### src/rtl/instr_mem_responder.sv
// Instruction-memory responder: word-addressed fetch requests in, instruction words out
// in order after a fixed read latency, through a credit-checked output queue.
module instr_mem_responder #(
    parameter int ADDR_W    = 5,
    parameter int DEPTH     = 32,
    parameter int DATA_W    = 32,
    parameter int LATENCY   = 2,
    parameter int OUT_DEPTH = 4
) (
    input  logic              clk,
    input  logic              reset,
    input  logic              req_valid,
    output logic              req_ready,
    input  logic [ADDR_W-1:0] req_addr,
    output logic              resp_valid,
    input  logic              resp_ready,
    output logic [DATA_W-1:0] resp_data,
    output logic              resp_err,
    input  logic              ld_en,
    input  logic [ADDR_W-1:0] ld_addr,
    input  logic [DATA_W-1:0] ld_data,
    output logic              busy
);

    localparam int PTR_W = (OUT_DEPTH > 1) ? $clog2(OUT_DEPTH) : 1;
    localparam int CNT_W = $clog2(OUT_DEPTH + 1);
    localparam int SUM_W = CNT_W + 1;
    localparam logic [ADDR_W:0]    DEPTH_C  = (ADDR_W + 1)'(DEPTH);
    localparam logic [PTR_W-1:0]   LAST_PTR = PTR_W'(OUT_DEPTH - 1);
    localparam logic [SUM_W-1:0]   CREDITS  = SUM_W'(OUT_DEPTH);

    function automatic logic [PTR_W-1:0] f_next_ptr(input logic [PTR_W-1:0] p);
        return (p == LAST_PTR) ? '0 : p + 1'b1;
    endfunction

    logic [DATA_W-1:0] r_mem [DEPTH];

    logic              w_accept;
    logic              w_pop;
    logic              w_req_in_range;
    logic              w_ld_in_range;
    logic [DATA_W-1:0] w_rd_data;
    logic              w_push;
    logic [DATA_W-1:0] w_push_data;
    logic              w_push_err;
    logic [SUM_W-1:0]  w_used;

    logic [CNT_W-1:0]  r_inflight;
    logic [CNT_W-1:0]  r_q_count;
    logic [PTR_W-1:0]  r_wr_ptr;
    logic [PTR_W-1:0]  r_rd_ptr;
    logic [DATA_W-1:0] r_q_data [OUT_DEPTH];
    logic [OUT_DEPTH-1:0] r_q_err;

    assign w_req_in_range = {1'b0, req_addr} < DEPTH_C;
    assign w_ld_in_range  = {1'b0, ld_addr} < DEPTH_C;
    assign w_rd_data      = w_req_in_range ? r_mem[req_addr] : '0;

    assign resp_valid = (r_q_count != '0);
    assign w_pop      = resp_valid && resp_ready;
    assign resp_data  = resp_valid ? r_q_data[r_rd_ptr] : '0;
    assign resp_err   = resp_valid && r_q_err[r_rd_ptr];

    // A same-cycle pop returns its credit immediately, so a full queue still accepts.
    assign w_used    = SUM_W'(r_inflight) + SUM_W'(r_q_count) - SUM_W'(w_pop);
    assign req_ready = reset && !ld_en && (w_used < CREDITS);
    assign w_accept  = req_valid && req_ready;
    assign busy      = (r_inflight != '0) || (r_q_count != '0);

    always_ff @(posedge clk) begin
        if (ld_en && w_ld_in_range) begin
            r_mem[ld_addr] <= ld_data;
        end
    end

    // Stage p0: array read at the accept edge; later stages only delay the word
    generate
        if (LATENCY == 1) begin : g_lat1
            assign w_push      = w_accept;
            assign w_push_data = w_rd_data;
            assign w_push_err  = !w_req_in_range;
        end else begin : g_pipe
            logic [LATENCY-2:0] r_vld_p;
            logic [LATENCY-2:0] r_err_p;
            logic [DATA_W-1:0]  r_data_p [LATENCY-1];

            always_ff @(posedge clk) begin
                if (!reset) begin
                    r_vld_p <= '0;
                end else begin
                    r_vld_p[0] <= w_accept;
                    for (int i = 1; i < LATENCY - 1; i++) begin
                        r_vld_p[i] <= r_vld_p[i-1];
                    end
                end
            end

            always_ff @(posedge clk) begin
                r_data_p[0] <= w_rd_data;
                r_err_p[0]  <= !w_req_in_range;
                for (int i = 1; i < LATENCY - 1; i++) begin
                    r_data_p[i] <= r_data_p[i-1];
                    r_err_p[i]  <= r_err_p[i-1];
                end
            end

            assign w_push      = r_vld_p[LATENCY-2];
            assign w_push_data = r_data_p[LATENCY-2];
            assign w_push_err  = r_err_p[LATENCY-2];
        end
    endgenerate

    // Queue stage: credit check guarantees a free slot for every push
    always_ff @(posedge clk) begin
        if (!reset) begin
            r_inflight <= '0;
            r_q_count  <= '0;
            r_wr_ptr   <= '0;
            r_rd_ptr   <= '0;
        end else begin
            case ({w_accept, w_push})
                2'b10:   r_inflight <= r_inflight + 1'b1;
                2'b01:   r_inflight <= r_inflight - 1'b1;
                default: r_inflight <= r_inflight;
            endcase
            case ({w_push, w_pop})
                2'b10:   r_q_count <= r_q_count + 1'b1;
                2'b01:   r_q_count <= r_q_count - 1'b1;
                default: r_q_count <= r_q_count;
            endcase
            if (w_push) begin
                r_wr_ptr <= f_next_ptr(r_wr_ptr);
            end
            if (w_pop) begin
                r_rd_ptr <= f_next_ptr(r_rd_ptr);
            end
        end
    end

    always_ff @(posedge clk) begin
        if (w_push) begin
            r_q_data[r_wr_ptr] <= w_push_data;
            r_q_err[r_wr_ptr]  <= w_push_err;
        end
    end

endmodule

### config.mk
export PLATFORM = ihp-sg13g2
export DESIGN_NAME = instr_mem_responder
export DESIGN_NICKNAME = d
export VERILOG_FILES = /design/src/rtl/instr_mem_responder.sv
export SDC_FILE = /design/constraint.sdc
export NUM_CORES = 1
export LEC_CHECK = 0
export BUFFER_PORTS_ARGS = -buffer_cell sg13g2_buf_2
export CAP_MARGIN = 15
export CORE_UTILIZATION = 59
export DETAILED_ROUTE_END_ITERATION = 7
export PLACE_DENSITY = 0.8
export SETUP_SLACK_MARGIN = 0.4
export SYNTH_ARGS = -nofsm -noshare
export SYNTH_HDL_FRONTEND = slang
export SYNTH_SLANG_ARGS = --single-unit
export TNS_END_PERCENT = 100
### constraint.sdc
create_clock -name clk -period 1.7 [get_ports clk]
set_input_delay 0.34 -clock clk [delete_from_list [all_inputs] [get_ports clk]]
set_output_delay 0.34 -clock clk [all_outputs]
set_load 0.005 [all_outputs]
==> qor.yml, run 1 <==
synthesis:
  synthMostInstantiatedCell: "mux2_1"
  syn_inst: 3437
  synth_area_per_cell_um2: 29.4
  yosys_warnings: 1
  yosys.area.top_type_share: 0.583
  seq_area_frac_synth: 0.583
  synth_area_um2: 101000
  synthTopCellsByArea: "dfrbpq_1 (58%), mux2_1 (22%), mux4_1 (12%), buf_8 (2.4%), buf_4 (1.2%)"
  synth_top_area_cell: "dfrbpq_1"
  yosysUniqueCellTypes: 36
  synth_common_cells: "mux2_1 (1203), dfrbpq_1 (1201), mux4_1 (315)"
  synth_flop_cell: "dfrbpq_1"
  ys_seq_elements: 1201
cells_and_area:
  fin_area_um2: 122000
  nNetsFinal: 5159
  fillers: 6365
  synthToLayoutAreaGrowth_pct: 21.1
  drive_gt1_frac: 0.126
critical_path:
  cp.required_ns: 1.99
  cp_slowest_cell: "mux2_2"
  max_stage_delay_ns: 0.22
  critPathCaptureType: "flip-flop"
  crit_path_start_kind: "flip-flop"
  critPathMaxFanout: 3
  worstPathArrival_ns: 2.01
  cp_common_cell: "buf_1"
  path_class: "reg2reg"
  path_cells: "buf_1, buf_2, and2_1, o21ai_1, nand3_1, buf_1, buf_1, buf_2, buf_1, buf_1, buf_1, buf_2, a221oi_1, mux2_2"
status:
  status: "finished with violations"
  violations: "max-fanout violations, negative setup slack"
floorplan:
  start_util: 0.593
  die_y_um: 449
  dieArea_um2: 201000
  nWellTaps: 0
  io_pins: 83
  die_x_um: 449
  core_area_um2: 170000
  fp-row-count: 109
cts:
  cts_max_level: 5
  cts_buffers: 200
  cts.reportedPaths.clkPinSlew_ns: 0.03
  hold_buffers: 0
  clk_latency_ns: 0.42
  clockRootBuffer: "buf_16"
  cts_tree: "built"
  cts_sinks: 1201
  clock_tree.buffer_depth: 4
detailed_routing:
  totalWireLength_um: 185000
  routedWlPerCell_um: 36.1
  drt-initial-drc-count: 1407
  wl_metal3_um: 80500
  ant_nets: 0
  dr.pass1.iters: 5
  metal2_length_um: 101000
  drc: 0
  vias: 31200
  dr_wl_metal4_um: 3160
  vias_per_cell: 6.10
pwr:
  p_per_area_nw_per_um2: 664
  p_leak_uw: 4.09
  ir_worst_vdd_mv: 11.0
sta:
  tightestPinTransition_ns: 0.393
  final-max-slew-violation-count: 0
  rsz0062_at_grt: "yes"
  finalCritPeriodShare: 1.01
  hold_viol: 0
  clock.fmax_ghz: 0.582
  drv_fanout: 1
  fin_ws_ns: -0.0170
  layout_min_cycle_time_ns: 1.72
  slew_headroom: 0.843
  skew_ns: 0.0120
  setup_viol: 1
place:
  place_hpwl_um: 135000
  post-place-ws_ns: -0.302
  postPlaceCellArea_um2: 112000
  gp_congestion: 0.454
  io_buffers: 82
global_route:
  overflow: 0
  grt_start_max_net_pins: 17
  grt_pass1_vias: 34100
  grt_pass1_wl_um: 273000
  track_usage: 0.117
  antenna_found_initial: 1
job:
  cap_violations: 0
worst_hold_path:
  min_path_type: "in2reg"
## power by group
group | total (µW) | internal, µW | switching, µW
clock | 26600 | 18000 | 8660
combinational | 7290 | 4830 | 2460
sequential | 47300 | 45200 | 2050
## per-layer routing
layer | track usage | vias to the layer above | share of wire
Metal1 | - | 16100 | -
Metal5 | 0 | - | 0.00015
Metal4 | 0.00227 | 4 | 0.017
Metal3 | 0.187 | 443 | 0.44
Metal2 | 0.288 | 14700 | 0.55
## cells by family after synthesis
| group | Yosys count | share of synthesized area |
|---|---|---|
| simple gates | 210 | 0.0181 |
| xor+xnor | 7 | 0.00101 |
| buf+inv | 413 | 0.0538 |
| mux | 1519 | 0.335 |
| compound gates | 86 | 0.00870 |
| flops | 1201 | 0.583 |
| other cells | 1 | 0.0000719 |
## final cells by class
| class | instances | area (µm²) | area share |
|---|---|---|---|
| Tie cell | 1201 | 8720 | 0.0713 |
| Clock buffer | 210 | 9530 | 0.0779 |
| Antenna cell | 1 | 5.44 | 0.0000445 |
| Sequential cell | 1201 | 58800 | 0.481 |
| Multi-Input combinational cell | 1822 | 36700 | 0.300 |
| Timing Repair Buffer | 671 | 8350 | 0.0684 |
| Inverter | 15 | 90.7 | 0.000742 |
| Clock inverter | 1 | 5.44 | 0.0000445 |
## layout by cell type (no fill, tap or decap), drive strengths merged
| master | count |
|---|---|
| mux2 | 1204 |
| tiehi | 1201 |
| dfrbpq | 1201 |
| buf | 881 |
| mux4 | 315 |
| and2 | 52 |
| nor2 | 46 |
| nand2 | 42 |
| a22oi | 39 |
| nor2b | 29 |
| o21ai | 22 |
| a21oi | 20 |
| nand2b | 18 |
| inv | 16 |
| nand3 | 6 |
| nand3b | 5 |
| nor3 | 5 |
| xor2 | 4 |
| or2 | 4 |
| a221oi | 3 |
| xnor2 | 3 |
| a21o | 2 |
| nor4 | 2 |
| antennanp | 1 |
| nand4 | 1 |
## critical path: cells and delay by family (launching register included)
| kind | cells | cell delay, ns |
|---|---|---|
| buffers and inverters | 9 | 0.69 |
| multiplexers | 1 | 0.22 |
| AND/OR/NAND/NOR | 2 | 0.22 |
| AO/OA/AOI/OAI | 2 | 0.27 |
| flip-flops | 1 | 0.18 |
## state kept, by name, indices dropped and copies added, names as in the netlist, named ones only
name             flops
r_q_err              4
r_q_data           128
r_wr_ptr             2
r_q_count            3
r_mem             1024
g_pipe.r_vld_p       1
g_pipe.r_data_p     32
r_inflight           3
r_rd_ptr             2
## timing repair
action / 4_1_cts / 5_1_grt
gates resized for setup: 35 / 20
endpoints found under the setup margin: 74 / 47
pin swaps: 8 / 12
endpoints found under the hold margin: 0 / 0
setup buffers: 35 / 5
## final timing paths
path / start / endpoint / slack, ns / cells after the start
worst max-delay path: r_q_count[0] / r_inflight[1] / -0.02 / 14
worst min-delay path: ld_data[15] / r_mem[20][15] / 0.14 / 2
worst max register to register: r_q_count[0] / r_inflight[1] / -0.02 / 14
worst min register to register: r_q_err[2] / r_q_err[2] / 0.27 / 1
## per-stage QoR
step	utilization	total power [µW]	cells	hold WS (ns)	setup TNS, ns
finish	0.718	81200	5122	0.139	-0.0170
global route	0.718	83200	5122	0.0362	-0.287
CTS	0.717	81200	5116	0.0220	0
detailed placement	0.657	54500	4870	0.266	-1.26
global placement	0.657	54200	4869	0.264	-0.539
floorplan	-	52500	4637	0.254	0
(Power assumes the default switching activity.)
==> run 2, diff against run 1 <==
- CORE_MARGIN: unset -> 24
- HOLD_SLACK_MARGIN: unset -> 0.03
==> qor.yml, run 2 (synthesized netlist as in run 1, its figures left out) <==
status:
  status: "finished with violations"
  violations: "max-fanout violations"
cells_and_area:
  mostFrequentLayoutCell: "mux2_1"
  drive_gt1_frac: 0.122
  largest_reg_flops: 1024
  synthToLayoutAreaGrowth_pct: 20.4
  nNetsFinal: 5133
  layout_common_cells: "mux2_1 (1203), tiehi (1201), dfrbpq_1 (1193)"
  fin_cells: 5095
  diodes: 0
  largest-register: "r_mem"
  reg_top3: "r_mem: 1024 flops, r_q_data: 128 flops, g_pipe.r_data_p: 32 flops"
detailed_routing:
  drc: 0
  totalWireLength_um: 183000
  routedWlPerCell_um: 36.0
  dr_wl_metal4_um: 2490
  ant_nets: 0
  vias: 31000
  wl_metal3_um: 81900
  metal2_length_um: 98800
  dr.pass1.iters: 5
  drt-initial-drc-count: 1426
  vias_per_cell: 6.08
global_route:
  overflow: 0
  antenna_found_initial: 0
  track_usage: 0.109
  grt_pass1_wl_um: 271000
  grt_pass1_vias: 33900
  grt_start_max_net_pins: 17
floorplan:
  core_area_um2: 169000
  die_y_um: 462
  start_util: 0.598
  io_pins: 83
  nWellTaps: 0
  fp-row-count: 108
  dieArea_um2: 213000
  die_x_um: 462
job:
  cap_violations: 0
sta:
  tightestPinTransition_ns: 0.300
  rsz0062_at_grt: "yes"
  clock.fmax_ghz: 0.613
  final-max-slew-violation-count: 0
  setup_viol: 0
  hold_ws_ns: 0.133
  slew_headroom: 0.880
  hold_viol: 0
  finalCritPeriodShare: 0.959
  layout_min_cycle_time_ns: 1.63
  skew_ns: 0.0112
  drv_fanout: 1
pwr:
  p_leak_uw: 4.01
  p_per_area_nw_per_um2: 669
  p_clk_frac: 0.328
  pwr-share-comb: 0.089
  p_sw_uw: 13200
  p_seq_frac: 0.582
  finalPower_uw: 81200
  intPower_uw: 68000
  p_sw_frac: 0.163
  ir_worst_vdd_mv: 9.79
cts:
  clockRootBuffer: "buf_16"
  cts_sinks: 1201
  cts_tree: "built"
  cts_max_level: 5
  clk_latency_ns: 0.42
  cts_buffers: 200
  clock_tree.buffer_depth: 4
  cts.reportedPaths.clkPinSlew_ns: 0.02
critical_path:
  critPathCaptureType: "flip-flop"
  critPathMaxFanout: 5
  worstPathArrival_ns: 1.92
  cp.required_ns: 1.99
  crit_path_start_kind: "flip-flop"
  path_class: "reg2reg"
place:
  gp_congestion: 0.481
  io_buffers: 82
  dp.cells: 4859
  place_hpwl_um: 133000
worst_hold_path:
  min_path_type: "in2reg"
[run 2: path summary, 6_finish.rpt]
| kind | from | end | slack [ns] | depth (start not counted) |
|---|---|---|---|---|
| max | r_q_count[1] | r_inflight[1] | 0.07 | 12 |
| min | reset | r_q_count[1] | 0.13 | 3 |
| min reg2reg | r_q_err[3] | r_q_err[3] | 0.28 | 1 |
| max reg2reg | r_q_count[1] | r_inflight[1] | 0.07 | 12 |
[run 2: power groups by stage]
stage	Clock, µW	Sequential [µW]	Combinational [µW]
2_1_floorplan	0	46600	5900
3_3_place_gp	0	47400	6880
3_5_place_dp	0	47600	7050
4_1_cts	26700	47300	7170
5_1_grt	27700	47700	7840
6_report	26700	47300	7270
[run 2: repair_timing]
action | 4_1_cts | 5_1_grt
endpoints found under the setup margin | 36 | 79
hold buffers | 1 | 0
resized for setup | 25 | 17
pin swaps | 13 | 7
setup buffers | 14 | 10
hold endpoints to repair | 1 | 0
[run 2: critical path, cell delays in order (launching register included)]
cell and delay [ns]:
dfrbpq_2 0.20, or2_2 0.16, buf_1 0.08, nor4_2 0.15, buf_1 0.12, buf_1 0.06, buf_1 0.06, buf_1 0.06
buf_1 0.06, buf_2 0.08, a21oi_2 0.06, a221oi_1 0.19, mux2_2 0.22
[run 2: routing by layer]
layer / part of all wire / GRT usage
Metal5: 0 / 0
Metal3: 0.45 / 0.178
Metal4: 0.014 / 0.00124
Metal2: 0.54 / 0.264
[run 2: layout make-up]
| class | instances | area [µm²] |
|---|---|---|
| Fill cell | 6344 | 47200 |
| Clock buffer | 210 | 9530 |
| Clock inverter | 1 | 5.44 |
| Multi-Input combinational cell | 1822 | 36700 |
| Inverter | 15 | 92.5 |
| Timing Repair Buffer | 645 | 7600 |
| Sequential cell | 1201 | 58900 |
| Tie cell | 1201 | 8720 |
[run 2: through the flow]
stage          TNS [ns]  utilization  setup WS [ns]  cell area [µm²]
2_1_floorplan         0            -          0.402           110000
3_3_place_gp     -0.604        0.661        -0.0608           111000
3_5_place_dp     -0.900        0.661        -0.0939           111000
4_1_cts               0        0.719        0.00501           121000
5_1_grt          -0.170        0.720        -0.0181           121000
6_report              0        0.720         0.0697           121000
==> run 3, diff against run 2 <==
- CTS_BUF_LIST: unset -> sg13g2_buf_16
- SKIP_CTS_REPAIR_TIMING: unset -> 1
- TNS_END_PERCENT: 100 -> unset
==> qor.yml, run 3 (synthesized netlist as in run 1, its figures left out) <==
status:
  status: "finished with violations"
  violations: "max-fanout violations"
detailed_routing:
  drt-initial-drc-count: 1398
  totalWireLength_um: 183000
  routedWlPerCell_um: 36.0
  vias: 31000
  wl_metal3_um: 81800
  metal2_length_um: 98600
  dr_wl_metal4_um: 2650
  ant_nets: 0
  dr.pass1.iters: 4
  vias_per_cell: 6.09
  drc: 0
sta:
  fin_ws_ns: 0.131
  setup_viol: 0
  finalCritPeriodShare: 0.923
  drv_fanout: 1
  rsz0062_at_grt: "yes"
  slew_headroom: 0.881
  layout_min_cycle_time_ns: 1.57
  clock.fmax_ghz: 0.637
  hold_ws_ns: 0.131
  skew_ns: 0.0113
  hold_viol: 0
  final-max-slew-violation-count: 0
  tightestPinTransition_ns: 0.297
  finalSetupTns_ns: 0
critical_path:
  cp.required_ns: 1.36
  path_class: "reg2out"
  cp-startpoint: "r_q_count[1]"
  path_cells: "or2_2, nor2_2, inv_4, buf_8, and2_1, buf_2"
  critPathMaxFanout: 7
  critical-path-top-delay-family: "simple AND/OR/NAND/NOR gates"
  max_stage_delay_ns: 0.19
  cp_num_buf_inv: 3
  critPathCaptureType: "primary output"
  cp_slowest_cell: "dfrbpq_2"
  worstPathArrival_ns: 1.23
  crit_path_start_kind: "flip-flop"
  r2r_start: "r_q_count[1]"
pwr:
  ir_worst_vdd_mv: 9.79
  finalPower_uw: 81200
  p_leak_uw: 4.01
  p_per_area_nw_per_um2: 669
floorplan:
  dieArea_um2: 213000
  nWellTaps: 0
  io_pins: 83
  fp-row-count: 108
  die_x_um: 462
  core_area_um2: 169000
  start_util: 0.598
  die_y_um: 462
cells_and_area:
  nNetsFinal: 5127
  fillers: 6344
  synthToLayoutAreaGrowth_pct: 20.3
  largest-register: "r_mem"
  mostFrequentLayoutCell: "mux2_1"
  layout_common_cells: "mux2_1 (1203), tiehi (1201), dfrbpq_1 (1193)"
  largest_reg_flops: 1024
  reg_top3: "r_mem: 1024 flops, r_q_data: 128 flops, g_pipe.r_data_p: 32 flops"
  fin_util: 0.720
  diodes: 0
  drive_gt1_frac: 0.122
place:
  place_hpwl_um: 133000
  gp_congestion: 0.481
  io_buffers: 82
  post-place-ws_ns: -0.0939
cts:
  cts.reportedPaths.clkPinSlew_ns: 0.02
  clock_tree.buffer_depth: 4
  cts_buffers: 200
  cts_sinks: 1201
  cts_tree: "built"
  clockRootBuffer: "buf_16"
  clk_latency_ns: 0.42
  cts_max_level: 5
global_route:
  grt_pass1_wl_um: 270000
  grt_start_max_net_pins: 17
  overflow: 0
  track_usage: 0.108
  antenna_found_initial: 0
  grt_pass1_vias: 33900
worst_hold_path:
  min_from: "reset"
  min_path_type: "in2reg"
job:
  cap_violations: 0
## run 3: cell types whose count changed in the layout (fill, tap and decap cells not counted), sizes merged
cell / previous run / this run
buf: 854 / 848
## run 3: area by class of cell
type / instances / area [µm²] / area share
Clock buffer: 210 / 9530 / 0.0784
Clock inverter: 1 / 5.44 / 0.0000448
Inverter: 15 / 92.5 / 0.000762
Multi-Input combinational cell: 1822 / 36700 / 0.302
Sequential cell: 1201 / 58900 / 0.485
Tie cell: 1201 / 8720 / 0.0718
Timing Repair Buffer: 639 / 7580 / 0.0624
## run 3: per-stage QoR
stage | std cells | cell area [µm²]
after global routing | 5089 | 121000
after CTS | 5070 | 121000
final | 5089 | 121000
after detailed placement | 4859 | 111000
after floorplan | 4637 | 110000
after global placement | 4859 | 111000
## run 3: final timing paths
check	endpoint	slack, ns	depth (start not counted)
setup / recovery	resp_data[4]	0.13	6
hold / removal	r_q_count[1]	0.13	3
setup reg to reg	r_inflight[1]	0.46	6
hold reg to reg	r_q_err[3]	0.28	1
## run 3: layer usage
| metal | GRT usage | vias to the layer above | part of all wire |
|---|---|---|---|
| Metal4 | 0.00124 | 2 | 0.014 |
| Metal1 | - | 16000 | - |
| Metal5 | 0 | - | 0.0000055 |
| Metal3 | 0.177 | 402 | 0.45 |
| Metal2 | 0.263 | 14600 | 0.54 |
## run 3: worst reg2reg max path: stages (launching register included)
cell      delay, ns
dfrbpq_2       0.19
or2_2          0.17
nor4_2         0.17
buf_1          0.13
a21oi_2        0.06
a221oi_1       0.18
mux2_2         0.21
## run 3: power by group
part           switching, µW  total (µW)  internal, µW
Combinational           2480        7270          4790
Sequential              2050       47300         45200
Clock                   8680       26600         18000
